`src/rtl/spi_pkg.sv`:
```
// Shared SPI definitions for the monarch and serf blocks.
// Frame width, serf state encoding and counter sizing helper.
package spi_pkg;

   localparam int SPI_DATA_W = 16;

   typedef enum logic {IDLE, SHIFT} serf_state_t;

   function automatic int cnt_w(input int n);
      return $clog2(n + 1);
   endfunction

endpackage

```
`src/rtl/spi_serf_sync_ff.sv`:
```
// Multi-flop synchronizer for one asynchronous SPI pin.
// RST_VAL sets the idle level the chain holds during reset.
module sync_ff #(
   parameter int   STAGES  = 2,
   parameter logic RST_VAL = 1'b0
) (
   input  logic clk,
   input  logic rst_n,
   input  logic d,
   output logic q
);

   logic [STAGES-1:0] pipe;

   always_ff @(posedge clk or negedge rst_n) begin
      if (!rst_n) pipe <= {STAGES{RST_VAL}};
      else        pipe <= {pipe[STAGES-2:0], d};
   end

   assign q = pipe[STAGES-1];

endmodule

```
`src/rtl/spi_serf.sv`:
```
// SPI responder: mode-3 timing, MSB first, oversampled on clk.
// Optional frame-error flag enabled by SPI_SERF_FRM_ERR_EN.
import spi_pkg::*;

module spi_serf #(
   parameter int DATA_W      = SPI_DATA_W,
   parameter int SYNC_STAGES = 2
) (
   input  logic              clk,
   input  logic              rst_n,
   input  logic              SS_n,
   input  logic              SCLK,
   input  logic              MOSI,
   output logic              MISO,
   input  logic [DATA_W-1:0] tx_data,
   input  logic              clr_rdy,
   output logic [DATA_W-1:0] rx_data,
   output logic              rdy
`ifdef SPI_SERF_FRM_ERR_EN
   ,
   output logic              frm_err
`endif
);

   localparam int CW = cnt_w(DATA_W);
   localparam int SW = cnt_w(SYNC_STAGES);
   localparam logic [CW-1:0] FULL = CW'(DATA_W);
   localparam logic [SW-1:0] SETTLED = SW'(SYNC_STAGES);

   logic ss_s, sclk_s, mosi_s;
   logic ss_q, sclk_q;
   logic ss_fall, ss_rise, sclk_rise, sclk_fall;

   serf_state_t state_q, state_d;
   logic start, frame_end, done_ok;

   logic [DATA_W-1:0] shift_reg;
   logic [CW-1:0]     bit_cnt, shf_cnt;
   logic              mosi_smpl;

   logic [SW-1:0] settle;
   logic          settle_done, armed;

   sync_ff #(.STAGES(SYNC_STAGES), .RST_VAL(1'b1)) u_ss (
      .clk(clk), .rst_n(rst_n), .d(SS_n), .q(ss_s)
   );

   sync_ff #(.STAGES(SYNC_STAGES), .RST_VAL(1'b1)) u_sclk (
      .clk(clk), .rst_n(rst_n), .d(SCLK), .q(sclk_s)
   );

   sync_ff #(.STAGES(SYNC_STAGES), .RST_VAL(1'b0)) u_mosi (
      .clk(clk), .rst_n(rst_n), .d(MOSI), .q(mosi_s)
   );

   always_ff @(posedge clk or negedge rst_n) begin
      if (!rst_n) begin
         ss_q   <= 1'b1;
         sclk_q <= 1'b1;
      end else begin
         ss_q   <= ss_s;
         sclk_q <= sclk_s;
      end
   end

   assign ss_fall   =  ss_q   & ~ss_s;
   assign ss_rise   = ~ss_q   &  ss_s;
   assign sclk_rise = ~sclk_q &  sclk_s;
   assign sclk_fall =  sclk_q & ~sclk_s;

   // The reset value in the sync chain looks like "deselected"; a select
   // held low through reset must not be mistaken for a fresh ss_fall, so
   // frames are only accepted once SS_n has really been seen high.
   assign settle_done = (settle == SETTLED);

   always_ff @(posedge clk or negedge rst_n) begin
      if (!rst_n) begin
         settle <= '0;
         armed  <= 1'b0;
      end else begin
         if (!settle_done)         settle <= settle + SW'(1);
         if (settle_done && ss_s) armed  <= 1'b1;
      end
   end

   always_ff @(posedge clk or negedge rst_n) begin
      if (!rst_n) state_q <= IDLE;
      else        state_q <= state_d;
   end

   always_comb begin
      state_d   = state_q;
      start     = 1'b0;
      frame_end = 1'b0;
      MISO      = 1'b0;
      unique case (state_q)
         IDLE: begin
            if (ss_fall && armed) begin
               state_d = SHIFT;
               start   = 1'b1;
            end
         end
         SHIFT: begin
            MISO = shift_reg[DATA_W-1];
            if (ss_rise) begin
               state_d   = IDLE;
               frame_end = 1'b1;
            end
         end
         default: state_d = IDLE;
      endcase
   end

   assign done_ok = frame_end && (bit_cnt == FULL) && (shf_cnt == FULL);

   // The fall before the first rise is the front porch and must not shift.
   always_ff @(posedge clk or negedge rst_n) begin
      if (!rst_n) begin
         shift_reg <= '0;
         bit_cnt   <= '0;
         shf_cnt   <= '0;
         mosi_smpl <= 1'b0;
      end else if (start) begin
         shift_reg <= tx_data;
         bit_cnt   <= '0;
         shf_cnt   <= '0;
      end else if (state_q == SHIFT) begin
         if (sclk_rise) begin
            mosi_smpl <= mosi_s;
            if (bit_cnt != FULL) bit_cnt <= bit_cnt + CW'(1);
         end
         if (sclk_fall && (bit_cnt != '0)) begin
            shift_reg <= {shift_reg[DATA_W-2:0], mosi_smpl};
            if (shf_cnt != FULL) shf_cnt <= shf_cnt + CW'(1);
         end
      end
   end

   always_ff @(posedge clk or negedge rst_n) begin
      if (!rst_n) begin
         rx_data <= '0;
         rdy     <= 1'b0;
      end else begin
         if (done_ok) rx_data <= shift_reg;
         if (done_ok)                rdy <= 1'b1;
         else if (clr_rdy || start) rdy <= 1'b0;
      end
   end

`ifdef SPI_SERF_FRM_ERR_EN
   logic [1:0] guard;
   logic       err_set;

   // guard covers the two clk after select during which SCLK must stay quiet
   assign err_set = (frame_end && (bit_cnt != FULL)) ||
                    ((state_q == SHIFT) && sclk_rise && (guard != 2'd0));

   always_ff @(posedge clk or negedge rst_n) begin
      if (!rst_n) begin
         guard   <= 2'd0;
         frm_err <= 1'b0;
      end else begin
         if (start)              guard <= 2'd2;
         else if (guard != 2'd0) guard <= guard - 2'd1;
         if (err_set)      frm_err <= 1'b1;
         else if (clr_rdy) frm_err <= 1'b0;
      end
   end
`endif

endmodule

```
`config.mk`:
```
export PLATFORM = asap7
export DESIGN_NAME = spi_serf
export DESIGN_NICKNAME = d
export VERILOG_FILES = /design/src/rtl/spi_pkg.sv /design/src/rtl/spi_serf_sync_ff.sv /design/src/rtl/spi_serf.sv
export SDC_FILE = /design/constraint.sdc
export NUM_CORES = 1
export LEC_CHECK = 0
export ABC_AREA = 1
export BUFFER_PORTS_ARGS = -buffer_cell BUFx4_ASAP7_75t_R
export CORE_MARGIN = 1
export CORE_UTILIZATION = 30
export CORNER = TC
export DETAILED_ROUTE_END_ITERATION = 8
export PLACE_DENSITY = 0.57
export SLEW_MARGIN = 20
export SYNTH_ARGS = -nofsm -noshare
export SYNTH_HDL_FRONTEND = slang
export SYNTH_SLANG_ARGS = --single-unit
```
`constraint.sdc`:
```
# times in ps, capacitances in fF
create_clock -name clk -period 800 [get_ports clk]
set_input_delay 160 -clock clk [delete_from_list [all_inputs] [get_ports clk]]
set_output_delay 160 -clock clk [all_outputs]
set_load 1 [all_outputs]
```
## Word-level counts from Yosys, hierarchy flattened

Index checks and enable logic that the tools add are counted.

| operators by class | value |
|---|---|
| add/subtract/negate cells | 3 |
| equality and inequality tests | 5 |
| muxes and demuxes | 20 |
| bitwise operators | 10 |
| reduce and logical (&&, ||, !) cells | 17 |

Operator list:

| kind | count |
|---|---|
| $mux 16 | 3 |
| $mux 5 | 8 |
| $reduce_bool 2->1 | 6 |
| $add 5x1->5 const B | 2 |
| $eq 5x5->1 const B | 2 |
| $ne 5x5->1 const B | 2 |
| $reduce_and 3->1 | 3 |
| $mux 1 | 8 |
| $not 1->1 | 6 |
| $logic_and 1x1->1 | 5 |
| $reduce_bool 5->1 | 1 |
| $and 1x1->1 | 4 |
| $add 2x1->2 const B | 1 |
| $eq 2x2->1 const B | 1 |
| $pmux 1 s2 | 1 |
| $reduce_and 2->1 | 1 |
| $logic_or 1x1->1 | 1 |

| storage, ports and cells | value |
|---|---|
| flip-flop bits (word level) | 56 |
| input port bits | 22 |
| word-level logic and storage cells | 69 |

## Longest topological paths before layout

Gate-level depths: netlist of run 1.

| logic depth | value |
|---|---|
| depth after elaboration | 8 |
| mapped depth | 7 |
| gate-level depth less buffers | 7 |

## Cells and area by module

A second synthesis of run 1 with hierarchy kept.

| second synthesis, totals | value |
|---|---|
| cell total of the unflattened synthesis | 279 |
| area total of the unflattened synthesis | 42.238 µm² |

Modules (own cells, without submodules):

| module | times used | cells each | area each (µm²) | seq. area each (µm²) |
|---|---|---|---|---|
| spi_serf | 1 | 264 | 39.395 | 18.954 |
| sync_ff | 3 | 5 | 0.948 | 0.758 |

## Worst setup path after synthesis of run 1

OpenSTA, ideal clock, no wires.

| timing | value |
|---|---|
| path kind | flip-flop to flip-flop |
| start | reg bit_cnt[0] |
| end | reg shift_reg[14] |
| arrival time | 235.9 ps |
| data required time | 772.1 ps |
| path slack | 536.2 ps |
| stages on the path, launching flop included | 7 |
| buffers on the path | 1 |
| cells stage by stage | DFFASRHQNx1 NAND2x2 NOR2x2 AOI21x1 BUFx2 AOI21x1 OAI21x1 |

| between the ends | value |
|---|---|
| longest elaborated chain between the ends | 4 |

RTL lines:

| item | RTL line | RTL |
|---|---|---|
| from (decl) | spi_serf.sv:38 | `logic [CW-1:0] bit_cnt, shf_cnt;` |
| from (signal assigned) | spi_serf.sv:130 | `if (bit_cnt != FULL) bit_cnt <= bit_cnt + CW'(1);` |
| $reduce_bool 5->1 | spi_serf.sv:132 | `if (sclk_fall && (bit_cnt != '0)) begin` |
| $logic_and 1x1->1 | spi_serf.sv:132 |  |
| $reduce_bool 2->1 (no source line) | -- |  |
| $reduce_and 2->1 (no source line) | -- |  |
| to (signal assigned) | spi_serf.sv:124 | `shift_reg <= tx_data;` |
| to (signal assigned) | spi_serf.sv:133 | `shift_reg <= {shift_reg[DATA_W-2:0], mosi_smpl};` |
| to (decl) | spi_serf.sv:37 | `logic [DATA_W-1:0] shift_reg;` |

Every way passes these cells.
A chain may end at the register's enable or synchronous reset.

## Final worst setup path of run 1

| timing | value |
|---|---|
| start | reg state_q |
| end | out MISO |

| between the ends | value |
|---|---|
| longest elaborated chain between the ends | 1 |

RTL lines:

| item | RTL line | RTL |
|---|---|---|
| from (decl) | spi_serf.sv:34 | `serf_state_t state_q, state_d;` |
| from (signal assigned) | spi_serf.sv:88 | `else state_q <= state_d;` |
| $mux 1 | spi_serf.sv:96 | `unique case (state_q)` |
| to (decl) | spi_serf.sv:14 | `output logic MISO,` |

Every way passes these cells.

==> metrics.txt, run 1 <==
status=finished, final reports clean; headroom to the max-slew limit=0.420; Mean Syn Cell Area=0.148 µm²; largest cells by area after synthesis=DFFASRHQNx1, AOI21x1, OAI21x1; Setup TNS Final=0 ps; initial DRC count=33; fin worst setup slack=460 ps; Filler cells=726; drt pass-1 iters=2; final core utilization=0.369; share of the yosys chip area belonging to registers=0.476; WL per Instance=1.48 µm; clock-pin transition on the worst setup and hold timing paths=30 ps; Tot Pwr=0.191 mW; register area=21.2 µm²; DP Wirelength=542 µm; crit-path cells=NOR2x1 -> BUFx4; grt peak-use layer=M3; YS warnings=1; Die Y=14.2 µm; reg2reg start=state_q; cts-stage hold buffer count=0; post-synthesis xor/xnor area fraction=0.0144; critical path class=reg2out; commonest non-fill, non-tap cell in the layout=INVx1; final setup fails=0; # rows=44; number of max-cap violations=0; Max VDD drop=901 µV; DIE WIDTH=14.2 µm; Mapped Area=44.6 µm²; crit path capture type=output pin; pwr dens=3580 nW/µm²; post-route DRC violation count=0; final hold vios=0; Root Buffer=BUFx4; Worst Path Arrival=180 ps; cell taking the most area after synthesis=DFFASRHQNx1; worst hold path type=reg2reg; Overflow after GRT=0; setup bufs post-CTS=0; grt M3 use=0.0989; cts repair resizes=0; number of global-route vias before repair=2625; drt via density=5.45; Period minus WS final=340 ps; die area=201 µm²; nature of the critical path startpoint=flip-flop; crit-path leading delay family=flip-flops; combinational family with the most area after synthesis=simple AND/OR/NAND/NOR gates; largest net degree at the start of global routing=57; Cells after Synth=301; crit-path max FO=3; grt M2 use=0.0979; antenna-violating nets left=0; CP bufs+invs=1; Multi-input gate area=19.3 µm²; # IOs=40; crit path from=state_q; Ant. Diodes=0; total wire length=717 µm; hold slack=42.4 ps; Lkg Pwr=36.6 nW; GP Congestion=0.527; share of layout cells above drive strength 1=0.210; critical path's slowest cell=DFFASRHQNx1; compound-gate portion of the synthesized area=0.178; Total GRT Usage=0.0476; Pins Over Slew Limit=0; # H-tree levels=2; number of synthesized register bits=56; total CTS buffers=5; Unique masters post-synth=25; vias post-DR=2631; worst slack, placed=472 ps; global-route wire length before repair=1.21 mm; synthesis-to-finish area growth=19.5%; max frequency=2940 MHz; Worst Max-Slew Pin Slew=186 ps; simple-gate share of the synthesized area=0.242; crit-path max cell delay=77 ps; hold_sp=u_sclk.pipe[0]; NumNets Final=416; RSZ-0062 raised after global routing=no; Synth top area share=0.476; Worst EP required=640 ps; CTS tree=done; worst clock skew=4.73 ps; grt M4 use=0.0166; starting density of the core=0.309; commonest non-fill, non-tap cells in the layout=INVx1, DFFASRHQNx1, TIEHIx1; CTS sink count=56; # port buffers=39; clock tree buffer depth=2; worst skew pair latency=62 ps; Tcrit/Tclk final=0.425; Adder-Cell Fraction of Synth Area=0; Core ar.=144 µm²
[cell families after synthesis]
| logic type | after synthesis |
|---|---|
| XOR/XNOR | 4 |
| AO/OA/AOI/OAI | 69 |
| other | 1 |
| AND/OR/NAND/NOR | 100 |
| flip-flops | 56 |
| buffers and inverters | 71 |
[worst reg2reg max path, stage delays in order, from the launching register on]
cell	delay (ps)
DFFASRHQNx1	77
NAND2x1	20
NOR2x1	69
AOI21x1	71
INVx3	47
OAI21x1	23
[cell usage after synthesis (all sizes together)]
cell and count:
AND2 19, AND3 3, AO21 3, AOI21 38, BUF 8, DFFASRHQN 56, INV 63, NAND2 23
NAND3 4, NOR2 33, NOR3 17, OA21 2, OAI21 26, OR3 1, TIEHI 1, XOR2 4
[metrics by stage]
step	instances	cell area, µm²
3_3_place_gp	475	52.5
4_1_cts	483	53.3
6_report	483	53.3
3_5_place_dp	475	52.5
2_1_floorplan	356	47.0
5_1_grt	483	53.3
[per-layer routing]
layer / routed length [µm] / share of wire
M2: 276 / 0.38
M3: 363 / 0.51
M4: 44 / 0.061
M5: 32 / 0.045
M6: 0 / 0
M7: 0 / 0
[power by group]
part / internal, mW / total [mW] / switching [mW]
Combinational: 0.0192 / 0.0562 / 0.0370
Sequential: 0.0797 / 0.0932 / 0.0135
Clock: 0.0141 / 0.0412 / 0.0271
[cell type report]
class                      count  area share
clock inverter                 2     0.00356
inverter                      63      0.0550
clock buffer                   6      0.0109
sequential                    56       0.398
multi-input combinational    173       0.363
tap                           88      0.0482
timing repair buffer          39      0.0747
tie                           56      0.0460
[worst paths after layout]
| path | end | slack [ps] | cells after the start |
|---|---|---|---|
| worst max-delay path | MISO | 460 | 2 |
| worst min-delay path | u_sclk.pipe[1] | 42 | 1 |
| worst max register to register | shift_reg[4] | 475 | 5 |
| worst min register to register | u_sclk.pipe[1] | 42 | 1 |
| max in group asynchronous | sclk_q | 612 | 1 |
| min in group asynchronous | u_mosi.pipe[0] | 119 | 1 |
No activity file was read; power rests on OpenSTA's default activity.
==> inputs of run 2 (changes only) <==
Settings changed: ABC_AREA 1 to 0.
Clock period 800 ps to 350 ps, I/O delays scaled along.
==> metrics.txt, run 2 <==
status=finished, final reports clean; CP bufs+invs=1; Core ar.=119 µm²; share of the yosys chip area belonging to registers=0.579; Worst EP required=393 ps; hold_sp=SCLK; total CTS buffers=5; crit path capture type=flip-flop; Tcrit/Tclk final=0.861; nature of the critical path startpoint=flip-flop; pwr dens=8950 nW/µm²; crit-path max cell delay=83 ps; drt via density=5.86; Filler cells=614; clock tree buffer depth=2; cts-stage hold buffer count=0; number of global-route vias before repair=2341; r2r worst-path depth=5; initial DRC count=67; Worst Path Arrival=344 ps; Setup TNS Final=0 ps; worst hold path type=in2reg; crit-path max FO=13; total wire length=663 µm; Mean Syn Cell Area=0.162 µm²; # IOs=40; predominant post-synthesis flop cell=DFFASRHQNx1; crit-path cells=AND5x1 -> OR4x2 -> BUFx3 -> OAI21x1 -> AND3x1; Synth top area share=0.579; GP Congestion=0.519; vias post-DR=2354; setup bufs post-CTS=0; CTS sink count=56; post-route DRC violation count=0; crit path from=bit_cnt[1]; crit-path leading delay family=simple AND/OR/NAND/NOR gates; number of synthesized register bits=56; DIE WIDTH=13.1 µm; Total GRT Usage=0.0495; largest net degree at the start of global routing=57; reg2reg start=bit_cnt[1]; Die Y=13.1 µm; worst skew pair latency=60 ps; worst clock skew=4.56 ps; starting density of the core=0.308; RSZ-0062 raised after global routing=no; DP Wirelength=469 µm; hold path depth=1; Reg2Reg Setup Slack=49 ps; drt pass-1 iters=3; Max VDD drop=3080 µV; critical path class=reg2reg; die area=170 µm²; largest cells by area after synthesis=DFFASRHQNx1, AO221x1, INVx1; Ant. Diodes=0; global-route wire length before repair=1.08 mm; CTS tree=done; cell taking the most area after synthesis=DFFASRHQNx1; cts repair resizes=0; clock-pin transition on the worst setup and hold timing paths=29 ps; Overflow after GRT=0; headroom to the max-slew limit=0.514; antenna-violating nets left=0; final setup fails=0; Pins Over Slew Limit=0; critical path's slowest cell=DFFASRHQNx1; # H-tree levels=2; asr flop ratio synth=1.00; reg2reg end=shf_cnt[1]; share of layout cells above drive strength 1=0.255; commonest non-fill, non-tap cells in the layout=DFFASRHQNx1, TIEHIx1, INVx1, BUFx4, NOR2x1; number of max-cap violations=0; # port buffers=39; Mapped Area=36.7 µm²; Commonest cells post-synth=DFFASRHQNx1, INVx1, NOR2x1, AO21x1; Period minus WS final=301 ps; most common cell in the netlist=DFFASRHQNx1; Worst Max-Slew Pin Slew=156 ps; Root Buffer=BUFx4; YS warnings=1; Lkg Pwr=30.9 nW; Unique masters post-synth=32; WHS Endpoint=u_sclk.pipe[0]; fin worst setup slack=48.8 ps; synthesis-to-finish area growth=23.7%; NumNets Final=343; max frequency=3320 MHz; WL per Instance=1.65 µm; final hold vios=0; worst slack, placed=51.1 ps; Cells after Synth=227; # rows=40
-- run 2: cell types whose count changed in the layout (fill, tap and decap cells not counted), sizes merged, moves of 13 or more --
cell / previous run / this run
NOR3: 17 / 0
AO221: 0 / 16
AO21: 3 / 17
NOR2: 33 / 20
AOI21: 38 / 1
OA21: 2 / 16
NAND2: 23 / 3
INV: 65 / 47
OAI21: 26 / 5
AND2: 19 / 6
-- run 2: worst max-delay path by stage --
stage,cells after the start,endpoint,slack (ps)
floorplan,5,rx_data[7],98
global placement,5,shf_cnt[1],53
detailed placement,5,shf_cnt[1],51
CTS,5,shf_cnt[1],48
global route,5,shf_cnt[1],40
finish,5,shf_cnt[1],49
-- run 2: metal layers --
layer / global-route usage / vias to the layer above / wire length (µm)
M1: - / 891 / -
M2: 0.108 / 1346 / 260
M3: 0.105 / 90 / 339
M4: 0.0157 / 27 / 44
M5: 0.0120 / 0 / 18
M6: 0 / 0 / 0
M7: 0 / - / 0
-- run 2: final cells by class --
type | count | area (µm²) | share of cell area
tie cells | 56 | 2.45 | 0.0540
well taps | 80 | 2.33 | 0.0514
multi-input cells | 116 | 12.5 | 0.274
inverters | 45 | 1.98 | 0.0437
flip-flops and latches | 56 | 21.2 | 0.468
clock buffers | 6 | 0.583 | 0.0129
repair buffers | 41 | 4.16 | 0.0916
clock inverters | 2 | 0.190 | 0.00418
-- run 2: report_power, final --
group          total (mW)  switching (mW)  internal (mW)
Combinational      0.0940          0.0481         0.0459
Sequential          0.220          0.0319          0.188
Clock              0.0922          0.0600         0.0322
-- run 2: kinds of logic after synthesis --
kind of cell / synth area share
compound gates: 0.178
xor+xnor: 0.0175
other cells: 0.00119
buf+inv: 0.0807
flops: 0.579
simple gates: 0.144
-- run 2: stage by stage --
step / instances / cell area (µm²) / power [mW] / utilization / hold WS [ps]
floorplan: 282 / 39.1 / 0.298 / - / 43.3
global placement: 394 / 44.6 / 0.319 / 0.375 / 46.9
detailed placement: 394 / 44.6 / 0.319 / 0.375 / 47.7
CTS: 402 / 45.4 / 0.410 / 0.381 / 13.5
global route: 402 / 45.4 / 0.423 / 0.381 / 11.4
finish: 402 / 45.4 / 0.406 / 0.381 / 14.8
-- run 2: worst reg2reg max path, stage by stage, from the launching register on --
cell         delay (ps)
DFFASRHQNx1          83
AND5x1               39
OR4x2                71
BUFx3                49
OAI21x1              18
AND3x1               26
==> inputs of run 3 (changes only) <==
Settings changed: CTS_BUF_LIST set to BUFx4_ASAP7_75t_R BUFx8_ASAP7_75t_R BUFx16f_ASAP7_75t_R.
==> metrics.txt, run 3 (synthesis results as in run 2) <==
CP bufs+invs=1; M4 wire length=41 µm; Lkg Pwr=30.9 nW; reg2reg end=shf_cnt[1]; Ant. Diodes=0; WHS Endpoint=u_sclk.pipe[0]; worst hold path type=in2reg; worst skew pair latency=60 ps; Pins Over Slew Limit=0; crit-path leading delay family=simple AND/OR/NAND/NOR gates; status=finished, final reports clean; Tcrit/Tclk final=0.860; Overflow after GRT=0; share of layout cells above drive strength 1=0.255; starting density of the core=0.308; nature of the critical path startpoint=flip-flop; WL per Instance=1.65 µm; total wire length=664 µm; critical path class=reg2reg; critical path's slowest cell=DFFASRHQNx1; cts repair resizes=0; crit-path cells=AND5x1 -> OR4x2 -> BUFx3 -> OAI21x1 -> AND3x1; DP Wirelength=469 µm; die area=170 µm²; synthesis-to-finish area growth=23.8%; Setup TNS Final=0 ps; DIE WIDTH=13.1 µm; clock-pin transition on the worst setup and hold timing paths=29 ps; crit-path max FO=13; Routed M3 length=340 µm; # rows=40; setup bufs post-CTS=0; Worst EP required=393 ps; WP depth=5; hold path depth=1; worst clock skew=4.34 ps; headroom to the max-slew limit=0.492; global-route wire length before repair=1.08 mm; register area=21.2 µm²; Filler cells=613; post-route DRC violation count=0; GP Congestion=0.519; commonest non-fill, non-tap cells in the layout=DFFASRHQNx1, TIEHIx1, BUFx4; # H-tree levels=2; final setup fails=0; Max VDD drop=3210 µV; CTS sink count=56; initial DRC count=59; vias post-DR=2367; DRT M2 WL=264 µm; largest net degree at the start of global routing=57; Worst Max-Slew Pin Slew=162 ps; r2r worst-path depth=5; # IOs=40; reg2reg start=bit_cnt[1]; total CTS buffers=5; # port buffers=39; cts-stage hold buffer count=0; number of max-cap violations=0; Reg2Reg Setup Slack=49 ps; max frequency=3320 MHz; CTS tree=done; NumNets Final=343; crit-path max cell delay=83 ps; Root Buffer=BUFx4; placed insts=394; non-filler cells, final=402; drt via density=5.89; final hold vios=0; RSZ-0062 raised after global routing=no; drt pass-1 iters=3; Core ar.=119 µm²; Total GRT Usage=0.0493; hold_sp=SCLK; pwr dens=8990 nW/µm²; Worst Path Arrival=344 ps; Multi-input gate area=12.5 µm²; number of global-route vias before repair=2341; Period minus WS final=301 ps; Die Y=13.1 µm; crit path capture type=flip-flop; antenna-violating nets left=0; clock tree buffer depth=2
-- run 3: worst reg2reg max path: cells and delay by family (launching register included) --
kind	cells	stage delay, ps
and+or+nand+nor	3	136
DFF	1	83
buffers and inverters	1	49
AOI/OAI and AO/OA	1	18
-- run 3: metrics by stage --
step	power (mW)	area [µm²]	hold WS [ps]	util	setup slack, ps
6_report	0.408	45.4	14.9	0.382	49.2
5_1_grt	0.425	45.4	11.5	0.382	39.8
4_1_cts	0.412	45.4	13.5	0.382	47.7
3_5_place_dp	0.319	44.6	47.7	0.375	51.1
3_3_place_gp	0.319	44.6	46.9	0.375	53.0
2_1_floorplan	0.298	39.1	43.3	-	97.9
-- run 3: power by group --
group          internal, mW  switching [mW]  leakage [nW]
combinational        0.0459          0.0481          21.0
clock                0.0344          0.0599         0.946
sequential            0.188          0.0319          8.93
total                 0.268           0.140          30.9
-- run 3: layout make-up --
class                      count  area share
tap                           80      0.0514
clock buffer                   6      0.0135
clock inverter                 2     0.00417
tie                           56      0.0539
inverter                      45      0.0437
multi-input combinational    116       0.274
timing repair buffer          41      0.0915
sequential                    56       0.468
-- run 3: worst max-delay path by stage --
stage                      end  startpoint  slack [ps]
floorplan           rx_data[7]  bit_cnt[1]          98
global placement    shf_cnt[1]  bit_cnt[1]          53
detailed placement  shf_cnt[1]  bit_cnt[1]          51
CTS                 shf_cnt[1]  bit_cnt[1]          48
global route        shf_cnt[1]  bit_cnt[1]          40
finish              shf_cnt[1]  bit_cnt[1]          49
-- run 3: per-layer routing --
| metal | GRT usage | vias up | share of wire |
|---|---|---|---|
| M7 | 0 | - | 0 |
| M6 | 0 | 0 | 0 |
| M5 | 0.0113 | 0 | 0.026 |
| M4 | 0.0157 | 27 | 0.062 |
| M3 | 0.106 | 84 | 0.51 |
| M2 | 0.107 | 1365 | 0.40 |
| M1 | - | 891 | - |
